The PDK used here is IHP SG13G2 with a modified .lib file: the timing, capacitance and power values were changed, while the .lef, .gds and wire RC files are unchanged. All results below are for the modified .lib, and differ from what the original PDK gives.

--- src/rtl/spectrum_bar_encoder_if.sv ---
// Sample-stream and bar-output bundle between the FFT magnitude source and
// the spectrum bar encoder.
interface spectrum_bar_encoder_if #(
    parameter int unsigned MAG_W = 12
);
    logic             mag_valid;
    logic [1:0]       mag_bin;
    logic [MAG_W-1:0] mag;
    logic             frame_end;
    logic [15:0]      bin1;
    logic [15:0]      bin2;
    logic [15:0]      bin3;
    logic [15:0]      bin4;
    logic             bars_valid;
    logic             overrun;

    modport master (
        output mag_valid,
        output mag_bin,
        output mag,
        output frame_end,
        input  bin1,
        input  bin2,
        input  bin3,
        input  bin4,
        input  bars_valid,
        input  overrun
    );

    modport slave (
        input  mag_valid,
        input  mag_bin,
        input  mag,
        input  frame_end,
        output bin1,
        output bin2,
        output bin3,
        output bin4,
        output bars_valid,
        output overrun
    );
endinterface

--- src/rtl/spectrum_bar_encoder.sv ---
// Per-frame peak tracking for 4 spectrum bins, quantised to 0..16 and shown as
// LSB-filled thermometer bars that rise instantly and fall one level per decay period.
module spectrum_bar_encoder #(
    parameter int unsigned MAG_W        = 12,
    parameter int unsigned NOISE_FLOOR  = 64,
    parameter int unsigned DECAY_FRAMES = 4
) (
    input  logic                  clk_i,
    input  logic                  rst_ni,
    spectrum_bar_encoder_if.slave bus_io
);
    localparam int unsigned    CntW    = (DECAY_FRAMES > 1) ? $clog2(DECAY_FRAMES) : 1;
    localparam logic [CntW-1:0] CntLast = CntW'(DECAY_FRAMES - 1);

    typedef enum logic [1:0] {
        StIdle,
        StUpd,
        StDone
    } state_e;

    state_e           state_q, state_d;
    logic [1:0]       k_q, k_d;
    logic [CntW-1:0]  cnt_q, cnt_d;
    logic             bars_valid_q, bars_valid_d;
    logic             overrun_q, overrun_d;
    logic [MAG_W-1:0] peak_q [4];
    logic [MAG_W-1:0] peak_d [4];
    logic [MAG_W-1:0] snap_q [4];
    logic [MAG_W-1:0] snap_d [4];
    logic [4:0]       disp_q [4];
    logic [4:0]       disp_d [4];
    logic [15:0]      bin_q  [4];
    logic [15:0]      bin_d  [4];
    logic [4:0]       lvl;
    logic             dec;

    function automatic logic [4:0] quantise(input logic [MAG_W-1:0] snap);
        if (32'(snap) < NOISE_FLOOR) begin
            return 5'd0;
        end
        return {1'b0, snap[MAG_W-1 -: 4]} + 5'd1;
    endfunction

    function automatic logic [15:0] therm(input logic [4:0] level);
        logic [15:0] bar;
        for (int i = 0; i < 16; i++) begin
            bar[i] = (5'(i) < level);
        end
        return bar;
    endfunction

    assign dec = (cnt_q == CntLast);

    always_comb begin
        state_d      = state_q;
        k_d          = k_q;
        cnt_d        = cnt_q;
        bars_valid_d = 1'b0;
        overrun_d    = overrun_q;
        peak_d       = peak_q;
        snap_d       = snap_q;
        disp_d       = disp_q;
        lvl          = quantise(snap_q[k_q]);

        for (int i = 0; i < 4; i++) begin
            if (bus_io.mag_valid && (bus_io.mag_bin == 2'(i)) && (bus_io.mag > peak_q[i])) begin
                peak_d[i] = bus_io.mag;
            end
        end

        unique case (state_q)
            StIdle: begin
                if (bus_io.frame_end) begin
                    // A same-cycle sample lands in the snapshot; the new frame starts empty.
                    snap_d = peak_d;
                    for (int i = 0; i < 4; i++) begin
                        peak_d[i] = '0;
                    end
                    k_d     = 2'd0;
                    state_d = StUpd;
                end
            end
            StUpd: begin
                if (lvl >= disp_q[k_q]) begin
                    disp_d[k_q] = lvl;
                end else if (dec) begin
                    disp_d[k_q] = disp_q[k_q] - 5'd1;
                end
                k_d = k_q + 2'd1;
                if (k_q == 2'd3) begin
                    state_d = StDone;
                end
            end
            StDone: begin
                bars_valid_d = 1'b1;
                cnt_d        = dec ? '0 : cnt_q + CntW'(1);
                state_d      = StIdle;
            end
            default: state_d = StIdle;
        endcase

        if (bus_io.frame_end && (state_q != StIdle)) begin
            overrun_d = 1'b1;
        end

        for (int i = 0; i < 4; i++) begin
            bin_d[i] = therm(disp_q[i]);
        end
    end

    always_ff @(posedge clk_i or negedge rst_ni) begin
        if (!rst_ni) begin
            state_q      <= StIdle;
            k_q          <= 2'd0;
            cnt_q        <= '0;
            bars_valid_q <= 1'b0;
            overrun_q    <= 1'b0;
            for (int i = 0; i < 4; i++) begin
                peak_q[i] <= '0;
                snap_q[i] <= '0;
                disp_q[i] <= 5'd0;
                bin_q[i]  <= 16'h0000;
            end
        end else begin
            state_q      <= state_d;
            k_q          <= k_d;
            cnt_q        <= cnt_d;
            bars_valid_q <= bars_valid_d;
            overrun_q    <= overrun_d;
            for (int i = 0; i < 4; i++) begin
                peak_q[i] <= peak_d[i];
                snap_q[i] <= snap_d[i];
                disp_q[i] <= disp_d[i];
                bin_q[i]  <= bin_d[i];
            end
        end
    end

    assign bus_io.bin1       = bin_q[0];
    assign bus_io.bin2       = bin_q[1];
    assign bus_io.bin3       = bin_q[2];
    assign bus_io.bin4       = bin_q[3];
    assign bus_io.bars_valid = bars_valid_q;
    assign bus_io.overrun    = overrun_q;
endmodule

--- src/flat_wrapper.sv ---
// flat-port wrapper written by rule: the top's interface ports become plain ports
module spectrum_bar_encoder_flat 
#(
    parameter int unsigned MAG_W        = 12,
    parameter int unsigned NOISE_FLOOR  = 64,
    parameter int unsigned DECAY_FRAMES = 4
)
  (clk_i, rst_ni, bus_io_mag_valid, bus_io_mag_bin, bus_io_mag, bus_io_frame_end, bus_io_bin1, bus_io_bin2, bus_io_bin3, bus_io_bin4, bus_io_bars_valid, bus_io_overrun);
  spectrum_bar_encoder_if #(.MAG_W(MAG_W)) bus_io_i ();
  input  logic clk_i;
  input  logic rst_ni;
  input wire logic [$bits(bus_io_i.mag_valid)-1:0] bus_io_mag_valid;
  input wire logic [$bits(bus_io_i.mag_bin)-1:0] bus_io_mag_bin;
  input wire logic [$bits(bus_io_i.mag)-1:0] bus_io_mag;
  input wire logic [$bits(bus_io_i.frame_end)-1:0] bus_io_frame_end;
  output wire logic [$bits(bus_io_i.bin1)-1:0] bus_io_bin1;
  output wire logic [$bits(bus_io_i.bin2)-1:0] bus_io_bin2;
  output wire logic [$bits(bus_io_i.bin3)-1:0] bus_io_bin3;
  output wire logic [$bits(bus_io_i.bin4)-1:0] bus_io_bin4;
  output wire logic [$bits(bus_io_i.bars_valid)-1:0] bus_io_bars_valid;
  output wire logic [$bits(bus_io_i.overrun)-1:0] bus_io_overrun;
  assign bus_io_i.mag_valid = bus_io_mag_valid;
  assign bus_io_i.mag_bin = bus_io_mag_bin;
  assign bus_io_i.mag = bus_io_mag;
  assign bus_io_i.frame_end = bus_io_frame_end;
  assign bus_io_bin1 = bus_io_i.bin1;
  assign bus_io_bin2 = bus_io_i.bin2;
  assign bus_io_bin3 = bus_io_i.bin3;
  assign bus_io_bin4 = bus_io_i.bin4;
  assign bus_io_bars_valid = bus_io_i.bars_valid;
  assign bus_io_overrun = bus_io_i.overrun;
  spectrum_bar_encoder #(.MAG_W(MAG_W), .NOISE_FLOOR(NOISE_FLOOR), .DECAY_FRAMES(DECAY_FRAMES)) u_core (.clk_i(clk_i), .rst_ni(rst_ni), .bus_io(bus_io_i));
endmodule
--- config.mk ---
export PLATFORM = ihp-sg13g2
export DESIGN_NAME = spectrum_bar_encoder_flat
export DESIGN_NICKNAME = d
export VERILOG_FILES = /design/src/rtl/spectrum_bar_encoder_if.sv /design/src/rtl/spectrum_bar_encoder.sv /design/src/flat_wrapper.sv
export SDC_FILE = /design/constraint.sdc
export NUM_CORES = 1
export LEC_CHECK = 0
export BUFFER_PORTS_ARGS = -buffer_cell sg13g2_buf_2
export CAP_MARGIN = 20
export CELL_PAD_IN_SITES_DETAIL_PLACEMENT = 1
export CELL_PAD_IN_SITES_GLOBAL_PLACEMENT = 2
export CORE_MARGIN = 20
export CORE_UTILIZATION = 41
export DETAILED_ROUTE_END_ITERATION = 6
export LIB_FILES = /design/modified/sg13g2_stdcell_typ_1p20V_25C.lib
export PLACE_DENSITY = 0.81
export SYNTH_ARGS = -nofsm -noshare
export SYNTH_HDL_FRONTEND = slang
export SYNTH_SLANG_ARGS = --single-unit
export TNS_END_PERCENT = 50
--- constraint.sdc ---
create_clock -name clk_i -period 2.9 [get_ports clk_i]
set_input_delay 0.58 -clock clk_i [delete_from_list [all_inputs] [get_ports clk_i]]
set_output_delay 0.58 -clock clk_i [all_outputs]
set_load 0.05 [all_outputs]
--- ihp-sg13g2_excerpts/config.mk ---
# Excerpt of ihp-sg13g2/config.mk
# A value set with ?= is a default, which the design's own settings replace.
export DONT_USE_CELLS += \
sg13g2_lgcp_1 \
sg13g2_sighold \
sg13g2_slgcp_1 \
sg13g2_dfrbp_2
export IO_PLACER_V ?= Metal2
export IO_PLACER_H ?= Metal3
export CORE_MARGIN ?= 17.5
export PLACE_DENSITY ?= 0.65
export MIN_ROUTING_LAYER    ?= Metal2
export MAX_ROUTING_LAYER    ?= Metal5
--- ihp-sg13g2_excerpts/tech.lef ---
# Excerpt of ihp-sg13g2/lef/sg13g2_tech.lef
LAYER Metal2
  TYPE ROUTING ;
  DIRECTION VERTICAL ;
  PITCH 0.48 ;
  WIDTH 0.20 ;
END Metal2
LAYER Metal3
  TYPE ROUTING ;
  DIRECTION HORIZONTAL ;
  PITCH 0.42 ;
  WIDTH 0.20 ;
END Metal3
LAYER Metal4
  TYPE ROUTING ;
  DIRECTION VERTICAL ;
  PITCH 0.48 ;
  WIDTH 0.20 ;
END Metal4
LAYER Metal5
  TYPE ROUTING ;
  DIRECTION HORIZONTAL ;
  PITCH 0.42 ;
  WIDTH 0.20 ;
END Metal5
# Excerpt of ihp-sg13g2/lef/sg13g2_stdcell.lef
SITE CoreSite
  CLASS CORE ;
  SIZE 0.48 BY 3.78 ;
END CoreSite
--- ihp-sg13g2_excerpts/setRC.tcl ---
# Excerpt of ihp-sg13g2/setRC.tcl
# kohm/um and pF/um, for estimates until the routed wires are extracted.
set_layer_rc -layer Metal2 -resistance 2.53519E-03 -capacitance 1.69121E-04
set_layer_rc -layer Metal3 -resistance 1.54329E-03 -capacitance 1.82832E-04
set_layer_rc -layer Metal4 -resistance 6.31424E-04 -capacitance 1.66454E-04
set_layer_rc -layer Metal5 -resistance 6.84051E-04 -capacitance 8.57431E-05
set_wire_rc -signal -resistance 2.07259E-03 -capacitance 1.73072E-04
set_wire_rc -clock -resistance 2.48603E-03 -capacitance 1.44812E-04
--- ihp-sg13g2_excerpts/modified/cells.lib ---
/* Modified .lib (not the original IHP SG13G2 values) */
/* Excerpt of the modified library that the flow read. It holds, for a selection of cell families,
   the type with the most total area after synthesis (run 1). Some cells of the worst setup path
   after synthesis (run 1) are included. Delay tables are given for some arcs of that path, cut to
   the rows and columns near its slews and loads. Where several tables fit an arc's edges, the
   slowest sets its delay; tables that set no delay on this path are left out. Further tables are
   examples, with their first few index points only. Everything else is left out. */
/* /design/modified/sg13g2_stdcell_typ_1p20V_25C.lib (modified) */
library (sg13g2_stdcell_typ_1p20V_25C) {
  delay_model : table_lookup;
  capacitive_load_unit (1,pf);
  leakage_power_unit : "1pW";
  time_unit : "1ns";
  voltage_unit : "1V";
  nom_voltage : 1.2;
  power_lut_template (POWER_7x7ds1) {
    variable_1 : input_transition_time;
    variable_2 : total_output_net_capacitance;
  }
  lu_table_template (TIMING_DELAY_7x7ds1) {
    variable_1 : input_net_transition;
    variable_2 : total_output_net_capacitance;
  }
  power_lut_template (passive_POWER_7x1ds1) {
    variable_1 : input_transition_time;
  }
  cell (sg13g2_a21oi_1) {
    area : 9.072;
    cell_leakage_power : 151.11;
    pin (Y) {
      direction : "output";
      function : "!((A1*A2)+B1)";
    }
    pin (A1) {
      direction : "input";
      capacitance : 0.00367698;
    }
    pin (A2) {
      direction : "input";
      capacitance : 0.00372038;
    }
    pin (B1) {
      direction : "input";
      capacitance : 0.00351151;
    }
  }
  cell (sg13g2_a221oi_1) {
    area : 14.5152;
    pin (Y) {
      direction : "output";
      function : "!((A1*A2)+(B1*B2)+C1)";
      timing () {
        related_pin : "A2";
        timing_sense : negative_unate;
        timing_type : combinational;
        when : "(A1 * B1 * !B2 * !C1)";
        cell_rise (TIMING_DELAY_7x7ds1) {
          index_1 ("0.0966, 0.174");
          index_2 ("0.001, 0.0234");
          values ( \
            "0.163777, 0.384783", \
            "0.186395, 0.410544" \
          );
        }
      }
    }
    pin (A1) {
      direction : "input";
      capacitance : 0.00361919;
    }
    pin (A2) {
      direction : "input";
      capacitance : 0.00366301;
    }
    pin (B1) {
      direction : "input";
      capacitance : 0.00356793;
    }
    pin (B2) {
      direction : "input";
      capacitance : 0.00368512;
    }
    pin (C1) {
      direction : "input";
      capacitance : 0.0034842;
    }
  }
  cell (sg13g2_and2_1) {
    area : 9.072;
    cell_leakage_power : 123.849;
    pin (X) {
      direction : "output";
      function : "(A*B)";
    }
    pin (A) {
      direction : "input";
      capacitance : 0.00256799;
    }
    pin (B) {
      direction : "input";
      capacitance : 0.00256148;
    }
  }
  cell (sg13g2_and4_1) {
    area : 14.5152;
    pin (X) {
      direction : "output";
      function : "(A*B*C*D)";
      timing () {
        related_pin : "D";
        timing_sense : positive_unate;
        timing_type : combinational;
        cell_rise (TIMING_DELAY_7x7ds1) {
          index_1 ("0.0186, 0.0966, 0.174");
          index_2 ("0.001, 0.0234");
          values ( \
            "0.113132, 0.180237", \
            "0.135771, 0.203187", \
            "0.152399, 0.220662" \
          );
        }
      }
    }
    pin (A) {
      direction : "input";
      capacitance : 0.00239347;
    }
    pin (B) {
      direction : "input";
      capacitance : 0.00252075;
    }
    pin (C) {
      direction : "input";
      capacitance : 0.0025161;
    }
    pin (D) {
      direction : "input";
      capacitance : 0.00252414;
    }
  }
  cell (sg13g2_buf_1) {
    area : 7.2576;
    cell_leakage_power : 144.515;
    pin (X) {
      direction : "output";
      function : "A";
    }
    pin (A) {
      direction : "input";
      capacitance : 0.00228602;
    }
  }
  cell (sg13g2_buf_2) {
    area : 9.072;
    pin (X) {
      direction : "output";
      function : "A";
      timing () {
        related_pin : "A";
        timing_sense : positive_unate;
        timing_type : combinational;
        cell_rise (TIMING_DELAY_7x7ds1) {
          index_1 ("0.0186, 0.0966, 0.174");
          index_2 ("0.001, 0.0468");
          values ( \
            "0.0465367, 0.104748", \
            "0.077612, 0.13672", \
            "0.0977184, 0.158056" \
          );
        }
      }
    }
    pin (A) {
      direction : "input";
      capacitance : 0.00264545;
    }
  }
  cell (sg13g2_dfrbpq_1) {
    area : 48.9888;
    cell_leakage_power : 530.937;
    pin (Q) {
      direction : "output";
      function : "IQ";
      timing () {
        related_pin : "CLK";
        timing_sense : non_unate;
        timing_type : rising_edge;
        cell_rise (TIMING_DELAY_7x7ds1) {
          index_1 ("0.0186, 0.0966, 0.174");
          index_2 ("0.001, 0.0234, 0.039");
          values ( \
            "0.214147, 0.303532, 0.362875", \
            "0.26562, 0.355792, 0.415294", \
            "0.300786, 0.390793, 0.450279" \
          );
        }
      }
    }
    pin (CLK) {
      direction : "input";
      capacitance : 0.0034344;
      internal_power () {
        rise_power (passive_POWER_7x1ds1) {
          index_1 ("0.0186, 0.0966");
          values ( \
            "0.0122619, 0.0118332" \
          );
        }
      }
    }
    pin (D) {
      direction : "input";
      capacitance : 0.00176033;
    }
    pin (RESET_B) {
      direction : "input";
      capacitance : 0.00630746;
    }
    ff (IQ,IQN) {
      clear : "RESET_B'";
      clocked_on : "CLK";
      next_state : "D";
    }
  }
  cell (sg13g2_inv_1) {
    area : 5.4432;
    cell_leakage_power : 75.6038;
    pin (Y) {
      direction : "output";
      function : "!(A)";
      timing () {
        related_pin : "A";
        timing_sense : negative_unate;
        timing_type : combinational;
        cell_rise (TIMING_DELAY_7x7ds1) {
          index_1 ("0.0186, 0.0966");
          index_2 ("0.001, 0.0234");
          values ( \
            "0.0207703, 0.0857459", \
            "0.0402317, 0.128653" \
          );
        }
      }
    }
    pin (A) {
      direction : "input";
      capacitance : 0.00389973;
    }
  }
  cell (sg13g2_mux2_1) {
    area : 18.144;
    cell_leakage_power : 209.388;
    pin (X) {
      direction : "output";
      function : "(!S*A0)+(S*A1)";
      timing () {
        related_pin : "S";
        timing_sense : negative_unate;
        timing_type : combinational;
        when : "(A0 * !A1)";
        cell_fall (TIMING_DELAY_7x7ds1) {
          index_1 ("0.0966, 0.174, 0.3294");
          index_2 ("0.001, 0.0234");
          values ( \
            "0.20811, 0.287976", \
            "0.233852, 0.313575", \
            "0.270776, 0.350613" \
          );
        }
      }
      internal_power () {
        related_pin : "S";
        rise_power (POWER_7x7ds1) {
          index_1 ("0.0186, 0.0966");
          index_2 ("0.001, 0.0234");
          values ( \
            "0.0102568, 0.0106868", \
            "0.0101535, 0.0105618" \
          );
        }
      }
    }
    pin (A0) {
      direction : "input";
      capacitance : 0.00367033;
    }
    pin (A1) {
      direction : "input";
      capacitance : 0.00380769;
    }
    pin (S) {
      direction : "input";
      capacitance : 0.00666641;
    }
  }
  cell (sg13g2_nand2b_1) {
    area : 9.072;
    cell_leakage_power : 86.1741;
    pin (Y) {
      direction : "output";
      function : "!(!A_N*B)";
      timing () {
        related_pin : "A_N";
        timing_sense : positive_unate;
        timing_type : combinational;
        cell_rise (TIMING_DELAY_7x7ds1) {
          index_1 ("0.0186, 0.0966, 0.174");
          index_2 ("0.001, 0.0234");
          values ( \
            "0.0552153, 0.124617", \
            "0.0905676, 0.160574", \
            "0.112864, 0.18351" \
          );
        }
      }
    }
    pin (A_N) {
      direction : "input";
      capacitance : 0.00208523;
    }
    pin (B) {
      direction : "input";
      capacitance : 0.00281359;
    }
  }
  cell (sg13g2_nor2_1) {
    area : 7.2576;
    cell_leakage_power : 113.605;
    pin (Y) {
      direction : "output";
      function : "!(A+B)";
    }
    pin (A) {
      direction : "input";
      capacitance : 0.00389207;
    }
    pin (B) {
      direction : "input";
      capacitance : 0.0037364;
    }
  }
  cell (sg13g2_nor3_1) {
    area : 9.072;
    pin (Y) {
      direction : "output";
      function : "!(A+B+C)";
      timing () {
        related_pin : "A";
        timing_sense : negative_unate;
        timing_type : combinational;
        cell_rise (TIMING_DELAY_7x7ds1) {
          index_1 ("0.0186, 0.0966, 0.174");
          index_2 ("0.001, 0.0234");
          values ( \
            "0.0752313, 0.27009", \
            "0.100293, 0.296924", \
            "0.115514, 0.318189" \
          );
        }
      }
    }
    pin (A) {
      direction : "input";
      capacitance : 0.00385405;
    }
    pin (B) {
      direction : "input";
      capacitance : 0.00386849;
    }
    pin (C) {
      direction : "input";
      capacitance : 0.00371041;
    }
  }
  cell (sg13g2_o21ai_1) {
    area : 9.072;
    cell_leakage_power : 148.169;
    pin (Y) {
      direction : "output";
      function : "!((A1+A2)*B1)";
      timing () {
        related_pin : "A1";
        timing_sense : negative_unate;
        timing_type : combinational;
        cell_rise (TIMING_DELAY_7x7ds1) {
          index_1 ("0.0186, 0.0966");
          index_2 ("0.001, 0.0234, 0.039");
          values ( \
            "0.0828835, 0.277297, 0.41042", \
            "0.118232, 0.31748, 0.450953" \
          );
        }
      }
      internal_power () {
        related_pin : "B1";
        rise_power (POWER_7x7ds1) {
          index_1 ("0.0186, 0.0966");
          index_2 ("0.001, 0.0234");
          values ( \
            "0.00234755, 0.00305944", \
            "0.00213496, 0.00273227" \
          );
        }
      }
    }
    pin (A1) {
      direction : "input";
      capacitance : 0.00306811;
    }
    pin (A2) {
      direction : "input";
      capacitance : 0.00303995;
    }
    pin (B1) {
      direction : "input";
      capacitance : 0.00292076;
    }
  }
  cell (sg13g2_or2_1) {
    area : 9.072;
    cell_leakage_power : 75.8307;
    pin (X) {
      direction : "output";
      function : "(A+B)";
      timing () {
        related_pin : "A";
        timing_sense : positive_unate;
        timing_type : combinational;
        cell_rise (TIMING_DELAY_7x7ds1) {
          index_1 ("0.0186, 0.0966, 0.174");
          index_2 ("0.001, 0.0234, 0.039");
          values ( \
            "0.0834227, 0.181065, 0.245346", \
            "0.138425, 0.236841, 0.301201", \
            "0.173896, 0.273599, 0.337897" \
          );
        }
      }
    }
    pin (A) {
      direction : "input";
      capacitance : 0.00291312;
    }
    pin (B) {
      direction : "input";
      capacitance : 0.0027106;
    }
  }
  cell (sg13g2_xnor2_1) {
    area : 14.5152;
    cell_leakage_power : 239.563;
    pin (Y) {
      direction : "output";
      function : "!(A^B)";
      timing () {
        related_pin : "A";
        timing_sense : non_unate;
        timing_type : combinational;
        cell_rise (TIMING_DELAY_7x7ds1) {
          index_1 ("0.0186, 0.0966, 0.174");
          index_2 ("0.001, 0.0234");
          values ( \
            "0.0718029, 0.246068", \
            "0.108158, 0.28853", \
            "0.130742, 0.325204" \
          );
        }
      }
    }
    pin (A) {
      direction : "input";
      capacitance : 0.0053407;
    }
    pin (B) {
      direction : "input";
      capacitance : 0.00483389;
    }
  }
}
(results with the modified .lib)
Cells and area after synthesis (run 1), for the excerpt's cell types

Instances and area:

| cell                          | count | area (um^2) |
|---|---|---|
| dfrbpq_1                      | 164   | 8034.2 |
| mux2_1                        | 51    | 925.3 |
| o21ai_1                       | 87    | 789.3 |
| a21oi_1                       | 63    | 571.5 |
| nand2b_1                      | 58    | 526.2 |
| buf_1                         | 58    | 420.9 |
| nor2_1                        | 46    | 333.8 |
| and2_1                        | 33    | 299.4 |
| inv_1                         | 42    | 228.6 |
| xnor2_1                       | 15    | 217.7 |
| a221oi_1                      | 14    | 203.2 |
| nor3_1                        | 12    | 108.9 |
| or2_1                         | 10    | 90.7 |
| buf_2                         | 7     | 63.5 |
| and4_1                        | 1     | 14.5 |
| types not in the excerpt (19) | 218   | 2509.1 |
| all cells                     | 879   | 15336.9 |

Cell delays on the worst setup path before layout (run 1)

Ideal clock, no wire load.

Kind: in2reg
Input arrival: 0.5800 ns

Arcs:

| cell     | arc      | edges        | slew at the input (ns) | load capacitance (pF) | arc delay (ns) |
|---|---|---|---|---|---|
| buf_2    | A to X   | rise to rise | 0.0000                 | 0.0328                | 0.0794 |
| nand2b_1 | A_N to Y | rise to rise | 0.0635                 | 0.0056                | 0.0898 |
| and4_1   | D to X   | rise to rise | 0.0453                 | 0.0027                | 0.1260 |
| nand3_1  | A to Y   | rise to fall | 0.0309                 | 0.0060                | 0.0833 |
| nor3_1   | A to Y   | fall to rise | 0.0848                 | 0.0074                | 0.1522 |
| a221oi_1 | A1 to Y  | rise to fall | 0.1357                 | 0.0073                | 0.1445 |
| a221oi_1 | A2 to Y  | fall to rise | 0.1175                 | 0.0023                | 0.1829 |
| buf_1    | A to X   | rise to rise | 0.1117                 | 0.0504                | 0.1898 |
| mux2_1   | S to X   | rise to fall | 0.1765                 | 0.0063                | 0.2532 |
| mux2_1   | A1 to X  | fall to fall | 0.0558                 | 0.0018                | 0.1388 |

Data arrival time: 2.0199 ns
Data required time: 2.7291 ns
Setup slack: 0.7092 ns

(results with the modified .lib)
==> flow_summary.json, run 1 <==
{
  "status": "complete, but fails checks",
  "violations": "fanout limit",
  "drtIter0Drc": 274,
  "wl_per_cell_um": 30.2,
  "ios": 84,
  "grt_overflow": 0,
  "synthCells": 879,
  "drv_fanout": 1,
  "final_nets": 1054,
  "core-area_um2": 36500,
  "diodes": 0,
  "htreeDepth": 5,
  "cp.required_ns": 3.03,
  "ys.flop_type": "dfrbpq_1",
  "gp_congestion": 0.488,
  "hp-start": "u_core.snap_q[32]",
  "antenna_found_initial": 0,
  "rsz0062_at_grt": "false",
  "stdcell_count": 1038,
  "start_util_pct": 42.1,
  "ant_nets": 0,
  "crit_start": "u_core.k_q[1]",
  "die-width_um": 233,
  "end_kind": "register",
  "dp_hpwl_um": 23600,
  "critical-path-max-stage-delay_ns": 0.40,
  "dp.cells": 985,
  "muxShareOfSynthArea_pct": 8.52,
  "drc": 0,
  "finalSetupViolCount": 0,
  "worst_ep_arrival_time_ns": 2.65,
  "min_path_cells": 2,
  "reg2regPathDepth": 10,
  "final_common_cell": "dfrbpq_1",
  "cap_viol_max_count": 0,
  "clk_pin_slew_worst_paths_ns": 0.02,
  "grt_pass1_wl_um": 49300,
  "cp_max_fo": 7,
  "firstDrtPassIters": 4,
  "cp_top_family": "compound AO/OA/AOI/OAI gates",
  "yosys_warnings": 1,
  "postSynthAreaPerCell_um2": 17.4,
  "postCtsHoldBufs": 0,
  "cts_setup_buffers": 0,
  "cts_tree": "built",
  "area_growth_pct": 15.6,
  "synth_seq_area_share_pct": 52.4,
  "irDropWorstVdd_mv": 10.7,
  "crit_chain": "buf_1 > mux4_1 > a21oi_1 > a21oi_1 > a21o_1 > a221oi_1 > o21ai_1 > buf_1 > nor2_2 > mux2_1",
  "vias_per_cell": 6.46,
  "fin_crit_ns": 2.52,
  "power_density_nw_per_um2": 660,
  "via_count": 6706,
  "fp-row-count": 50,
  "die_h_um": 233,
  "utilization_pct": 48.6,
  "numCtsBuffers": 49,
  "wl_metal3_um": 13300,
  "drive_above_1_share_pct": 14.1,
  "cpMaxStageDelayCell": "dfrbpq_1",
  "yosys_register_bits": 164,
  "cp-start-kind": "register",
  "fin_tns_setup_ns": 0,
  "cts_resized": 0,
  "wirelength_um": 31300,
  "r2r-start": "u_core.k_q[1]",
  "synth-xor-area-share_pct": 2.74,
  "wl_metal2_um": 17800,
  "crit_type": "reg -> reg",
  "period_share_pct": 87.1,
  "root_buffer": "buf_8",
  "relSlewSlack_pct": 80.3,
  "cts.sinks": 164,
  "r2r-end": "u_core.disp_q[14]",
  "path_buf_inv": 2,
  "min_path_type": "reg -> reg",
  "fin_skew_ns": 0.00675,
  "cts_buffer_depth": 3,
  "grt_usage_pct": 7.66,
  "syn_nets": 897,
  "synth_comb_area_leader": "simple AND/OR/NAND/NOR gates",
  "synth_cell_type_count": 34,
  "power.total_uw": 11700,
  "grt_pass1_vias": 7258,
  "maxSlewViolCount": 0,
  "port_buffers": 83,
  "hold_viol_final": 0,
  "wl_metal4_um": 292,
  "synth-simple-area-share_pct": 18.4,
  "clk_latency_ns": 0.30,
  "max_freq_mhz": 396,
  "syn_area_um2": 15300,
  "ff2ff_setup_slack_ns": 0.38,
  "die_area_um2": 54500,
  "tap-cell-count": 0,
  "p_leak_uw": 1.56,
  "grt_max_degree": 17,
  "hold_end": "u_core.snap_q[32]",
  "final_cell_mix": "dfrbpq_1 (164), buf_1 (93), o21ai_1 (87), buf_2 (84), a21oi_1 (63)",
  "worstMarginPinSlew_ns": 0.494,
  "hold_ws_ns": 0.387,
  "synth_compound_area_share_pct": 12.6
}
## cells in the mapped netlist, types with 2 or more instances
cell type	number	area (µm²)
dfrbpq_1	164	8030
o21ai_1	87	789
a21oi_1	63	572
buf_1	58	421
nand2b_1	58	526
nand2_1	57	414
mux2_1	51	925
nor2_1	46	334
inv_1	42	229
nand3_1	39	354
and2_1	33	299
nor2b_1	25	227
a21o_1	22	279
xnor2_1	15	218
a221oi_1	14	203
xor2_1	14	203
nand4_1	12	131
nor3_1	12	109
mux4_1	10	381
or2_1	10	90.7
buf_2	7	63.5
a22oi_1	5	54.2
and3_1	5	63.5
buf_4	5	72.6
nand3b_1	5	63.5
nor4_1	5	54.4
or3_1	4	50.8
nor2_2	3	32.7
a21oi_2	2	29.0
nor3_2	2	32.7
## worst register-to-register path, delay by kind of cell (launching register included)
family                 cells  stage delay, ns
and+or+nand+nor            1            0.19
muxes                      2            0.60
buffers and inverters      2            0.36
DFF                        1            0.40
AOI/OAI and AO/OA          5            0.81
## per-layer routing
layer   up-vias  global-route usage [%]  share of wire [%]
Metal5        -                       0              0.013
Metal4        2                  0.0881               0.93
Metal3       48                    11.9                 42
Metal2     3200                    19.4                 57
Metal1     3456                       -                  -
## cells by family (layout without fill, tap and decap cells)
kind of cell,Yosys count,in the layout
AOI/OAI and AO/OA,193,193
buffers and inverters,113,272
muxes,61,61
xor gates and xnor gates,29,29
and+or+nand+nor,319,319
DFF,164,164
## state kept, by name, summed over array words and instances, names as in the netlist
| signal | cells |
|---|---|
| u_core.state_q | 2 |
| u_core.k_q | 2 |
| u_core.peak_q | 48 |
| u_core.bus_io.bars_valid | 1 |
| u_core.snap_q | 24 |
| u_core.cnt_q | 2 |
| u_core.bus_io.bin3 | 16 |
| u_core.bus_io.bin2 | 16 |
| u_core.disp_q | 20 |
| u_core.bus_io.bin4 | 16 |
| u_core.bus_io.bin1 | 16 |
| u_core.bus_io.overrun | 1 |
## stage by stage
| stage | area [µm²] | setup slack [ns] |
|---|---|---|
| global route | 17700 | 0.211 |
| global placement | 16200 | 0.350 |
| finish | 17700 | 0.375 |
| floorplan | 15300 | 0.709 |
| CTS | 17700 | 0.372 |
| detailed placement | 16200 | 0.242 |
## worst max-delay path by stage
stage	endpoint	depth (start not counted)
floorplan	u_core.snap_q[7]	10
global placement	u_core.peak_q[24]	12
detailed placement	u_core.peak_q[27]	12
CTS	u_core.disp_q[14]	10
global route	u_core.disp_q[14]	10
finish	u_core.disp_q[14]	10
## layout make-up
cell class / instances / area (µm²)
fillers: 2388 / 18700
flip-flops and latches: 164 / 8030
multi-input cells: 602 / 6470
clock buffers: 53 / 1560
inverters: 42 / 229
repair buffers: 177 / 1440
## where the power goes
group	internal, µW	switching (µW)	total, µW
Sequential	4810	402	5210
Clock	1700	820	2520
Combinational	1660	2310	3970
Power figures use the tool's default switching activity.
==> run 2, diff against run 1 <==
- RECOVER_POWER: default -> 50
(results with the modified .lib)
==> flow_summary.json, run 2 (same netlist as run 1, synthesis figures left out) <==
{
  "status": "complete, but fails checks",
  "violations": "fanout limit",
  "grt_usage_pct": 7.66,
  "crit_type": "reg -> reg",
  "cts_setup_buffers": 0,
  "tap-cell-count": 0,
  "die_h_um": 233,
  "cts_tree": "built",
  "finalSetupViolCount": 0,
  "drc": 0,
  "start_util_pct": 42.1,
  "grt_pass1_wl_um": 49300,
  "top_regs": "u_core.peak_q: 48 flops, u_core.snap_q: 24 flops, u_core.disp_q: 20 flops",
  "clk_latency_ns": 0.30,
  "final_nets": 1054,
  "path_buf_inv": 2,
  "cp-start-kind": "register",
  "root_buffer": "buf_8",
  "seqPwrFrac_pct": 44.5,
  "stdcell_count": 1038,
  "crit_chain": "buf_1 > mux4_1 > a21oi_1 > a21oi_1 > a21o_1 > a221oi_1 > o21ai_1 > buf_1 > nor2_2 > mux2_1",
  "drv_fanout": 1,
  "p_int_uw": 8170,
  "wirelength_um": 31300,
  "drtIter0Drc": 274,
  "power.total_uw": 11700,
  "wl_per_cell_um": 30.2,
  "grt_use_metal4_pct": 0.0881,
  "use_metal3_pct": 11.9,
  "ios": 84,
  "grt_overflow": 0,
  "firstDrtPassIters": 4,
  "multiInputGateArea_um2": 6470,
  "dp_hpwl_um": 23600,
  "grt_max_degree": 17,
  "preCtsSetupSlack_ns": 0.242,
  "area_growth_pct": 15.6,
  "cp.required_ns": 3.03,
  "dp.cells": 985,
  "irDropWorstVdd_mv": 10.7,
  "hold_ws_ns": 0.387,
  "grt-busiest-layer": "Metal2",
  "power_density_nw_per_um2": 660,
  "numCtsBuffers": 49,
  "cts.sinks": 164,
  "fin_crit_ns": 2.52,
  "via_count": 6715,
  "p_leak_uw": 1.56,
  "period_share_pct": 86.9,
  "die_area_um2": 54500,
  "vias_per_cell": 6.47,
  "clk_pin_slew_worst_paths_ns": 0.02,
  "combPwrFrac_pct": 33.9,
  "rsz0062_at_grt": "false",
  "grt_pass1_vias": 7258,
  "postCtsHoldBufs": 0,
  "worst_slack_ns": 0.381,
  "ff_latch_area_um2": 8030,
  "p_sw_uw": 3530,
  "ant_nets": 0,
  "grt_util_metal2_pct": 19.4,
  "worst_ep_arrival_time_ns": 2.65,
  "max_freq_mhz": 397,
  "cp_max_fo": 7,
  "core-area_um2": 36500,
  "cpMaxStageDelayCell": "dfrbpq_1",
  "power_switching_share_pct": 30.2,
  "final_cell_mix": "dfrbpq_1 (164), buf_1 (95), o21ai_1 (87), buf_2 (82), a21oi_1 (63)",
  "fin_skew_ns": 0.00675,
  "htreeDepth": 5,
  "maxSlewViolCount": 0,
  "critical-path-max-stage-delay_ns": 0.40,
  "port_buffers": 83,
  "fp-row-count": 50,
  "diodes": 0,
  "hold_viol_final": 0,
  "fillerInstances": 2389,
  "largest_reg_flops": 48,
  "cap_viol_max_count": 0,
  "end_kind": "register",
  "die-width_um": 233,
  "drive_above_1_share_pct": 13.9,
  "fin_tns_setup_ns": 0,
  "cp_top_family": "compound AO/OA/AOI/OAI gates",
  "antenna_found_initial": 0,
  "final_common_cell": "dfrbpq_1",
  "top_register": "u_core.peak_q",
  "worstMarginPinSlew_ns": 0.494,
  "cts_resized": 0,
  "gp_congestion": 0.488,
  "p_clk_share_pct": 21.6,
  "cts_buffer_depth": 3,
  "min_path_type": "reg -> reg",
  "relSlewSlack_pct": 80.3
}
run 2: changes by cell type in the layout (fill, tap and decap cells not counted):
cell   delta
buf_1     +2
buf_2     -2
run 2: final timing paths:
check,startpoint,end,slack [ns],cells past startpoint
worst max-delay path,u_core.k_q[1],u_core.disp_q[14],0.38,10
worst min-delay path,u_core.snap_q[32],u_core.snap_q[32],0.39,2
worst max register to register,u_core.k_q[1],u_core.disp_q[14],0.38,10
worst min register to register,u_core.snap_q[32],u_core.snap_q[32],0.39,2
max in group asynchronous,rst_ni,u_core.bus_io.bin2[14],1.50,4
min in group asynchronous,rst_ni,u_core.bus_io.bin1[2],0.67,1
run 2: power groups by stage:
stage	Sequential [µW]	Clock [µW]	Combinational, µW
CTS	5220	2550	3980
finish	5210	2520	3970
global placement	5220	0	3910
detailed placement	5240	0	3950
floorplan	5630	0	2590
global route	5290	2660	4320
run 2: per-layer routing:
layer   share of wire (%)  wire length (µm)
Metal2                 57             17700
Metal3                 42             13300
Metal4                1.1               349
Metal5              0.013                 4
run 2: layout make-up:
| class | instances | share of cell area (%) |
|---|---|---|
| flip-flops and latches | 164 | 45.3 |
| multi-input cells | 602 | 36.5 |
| clock buffers | 53 | 8.81 |
| repair buffers | 177 | 8.08 |
| inverters | 42 | 1.29 |
run 2: worst reg2reg max path, stage by stage (launching register included):
cell and delay [ns]:
dfrbpq_1 0.40, buf_1 0.22, mux4_1 0.35, a21oi_1 0.15, a21oi_1 0.08, a21o_1 0.19, a221oi_1 0.20, o21ai_1 0.19
buf_1 0.13, nor2_2 0.19, mux2_1 0.25
run 2: metrics by stage:
step	area (µm²)	utilization, %
2_1_floorplan	15300	-
3_3_place_gp	16200	44.3
3_5_place_dp	16200	44.3
4_1_cts	17700	48.6
5_1_grt	17700	48.6
6_report	17700	48.6
==> run 3, diff against run 2 <==
- MAX_ROUTING_LAYER: default -> Metal4
(results with the modified .lib)
==> flow_summary.json, run 3 (same netlist as run 1, synthesis figures left out) <==
{
  "status": "complete, but fails checks",
  "violations": "fanout limit",
  "combPwrFrac_pct": 33.9,
  "p_leak_uw": 1.56,
  "min_path_type": "reg -> reg",
  "p_int_uw": 8160,
  "final_common_cell": "dfrbpq_1",
  "cp-start-kind": "register",
  "power_density_nw_per_um2": 659,
  "end_kind": "register",
  "cts_tree": "built",
  "seqPwrFrac_pct": 44.6,
  "drtIter0Drc": 290,
  "cap_viol_max_count": 0,
  "crit_chain": "buf_1 > mux4_1 > a21oi_1 > a21oi_1 > a21o_1 > a221oi_1 > o21ai_1 > buf_1 > nor2_2 > mux2_1",
  "cp_max_fo": 7,
  "finalSetupViolCount": 0,
  "max_freq_mhz": 396,
  "cts_setup_buffers": 0,
  "fillerInstances": 2390,
  "fin_crit_ns": 2.53,
  "final_nets": 1054,
  "drc": 0,
  "die_h_um": 233,
  "diodes": 0,
  "fp-row-count": 50,
  "cts_buffer_depth": 3,
  "wl_metal3_um": 13200,
  "drive_above_1_share_pct": 13.7,
  "p_sw_uw": 3520,
  "via_count": 6671,
  "die-width_um": 233,
  "ios": 84,
  "grt_pass1_vias": 7287,
  "grt_usage_pct": 10.6,
  "core-area_um2": 36500,
  "grt_pass1_wl_um": 49400,
  "hold_viol_final": 0,
  "wl_metal2_um": 17500,
  "gp_congestion": 0.601,
  "top_regs": "u_core.peak_q: 48 flops, u_core.snap_q: 24 flops, u_core.disp_q: 20 flops",
  "tap-cell-count": 0,
  "cts.sinks": 164,
  "wl_metal4_um": 531,
  "largest_reg_flops": 48,
  "htreeDepth": 5,
  "power_switching_share_pct": 30.1,
  "firstDrtPassIters": 4,
  "grt_overflow": 0,
  "drv_fanout": 1,
  "clk_pin_slew_worst_paths_ns": 0.02,
  "numCtsBuffers": 49,
  "final_cell_mix": "dfrbpq_1 (164), buf_1 (97), o21ai_1 (87), buf_2 (80), a21oi_1 (63)",
  "antenna_found_initial": 0,
  "worstMarginPinSlew_ns": 0.479,
  "dp_hpwl_um": 23600,
  "root_buffer": "buf_8",
  "start_util_pct": 42.1,
  "cts_resized": 0,
  "wl_per_cell_um": 30.1,
  "relSlewSlack_pct": 80.9,
  "cp.required_ns": 3.03,
  "area_growth_pct": 15.6,
  "vias_per_cell": 6.43,
  "fin_tns_setup_ns": 0,
  "grt_max_degree": 17,
  "top_register": "u_core.peak_q",
  "postCtsHoldBufs": 0,
  "worst_ep_arrival_time_ns": 2.66,
  "port_buffers": 83,
  "p_clk_share_pct": 21.6,
  "fin_skew_ns": 0.00793,
  "ant_nets": 0,
  "utilization_pct": 48.6,
  "crit_type": "reg -> reg",
  "die_area_um2": 54500,
  "cpMaxStageDelayCell": "dfrbpq_1",
  "maxSlewViolCount": 0,
  "irDropWorstVdd_mv": 10.7,
  "wirelength_um": 31200,
  "critical-path-max-stage-delay_ns": 0.40,
  "period_share_pct": 87.1,
  "rsz0062_at_grt": "false",
  "clk_latency_ns": 0.30
}
==> run 3: through the flow <==
step / instance area [µm²] / total power, µW / hold slack (ns) / setup slack (ns) / instances
final: 17700 / 11700 / 0.387 / 0.373 / 1038
after global routing: 17700 / 12300 / 0.422 / 0.220 / 1038
after CTS: 17700 / 11700 / 0.390 / 0.372 / 1038
after detailed placement: 16200 / 9180 / 0.382 / 0.242 / 985
after global placement: 16200 / 9130 / 0.374 / 0.350 / 985
after floorplan: 15300 / 8210 / 0.267 / 0.709 / 879
==> run 3: final timing paths <==
path                       depth (start not counted)                     end  slack [ns]               from
max                                               10       u_core.disp_q[14]        0.37      u_core.k_q[1]
min                                                2       u_core.snap_q[32]        0.39  u_core.snap_q[32]
max reg2reg                                       10       u_core.disp_q[14]        0.37      u_core.k_q[1]
min reg2reg                                        2       u_core.snap_q[32]        0.39  u_core.snap_q[32]
max in group asynchronous                          4  u_core.bus_io.bin2[14]        1.52             rst_ni
min in group asynchronous                          1   u_core.bus_io.bin1[2]        0.66             rst_ni
==> run 3: layer usage <==
metal   GRT usage [%]  part of all wire (%)
Metal2           19.5                    56
Metal3           11.9                    42
Metal4         0.0881                   1.7
Metal5              -                     0
==> run 3: layout make-up <==
| type | instances | area, µm² | area share [%] |
|---|---|---|---|
| Sequential cell | 164 | 8030 | 45.3 |
| Inverter | 42 | 229 | 1.29 |
| Multi-Input combinational cell | 602 | 6470 | 36.5 |
| Clock buffer | 53 | 1560 | 8.81 |
| Timing Repair Buffer | 177 | 1430 | 8.07 |
==> run 3: power by group through the flow <==
stage                     combinational (µW)  sequential [µW]  clock (µW)
after floorplan                         2590             5630           0
final                                   3960             5210        2520
after CTS                               3980             5220        2550
after detailed placement                3950             5240           0
after global routing                    4310             5290        2660
after global placement                  3910             5220           0
==> run 3: worst max-delay path, delay by kind of cell, from the launching register on <==
kind            cells  cell delay (ns)
buf+inv             2             0.36
compound gates      5             0.80
flops               1             0.40
simple gates        1             0.19
mux                 2             0.60
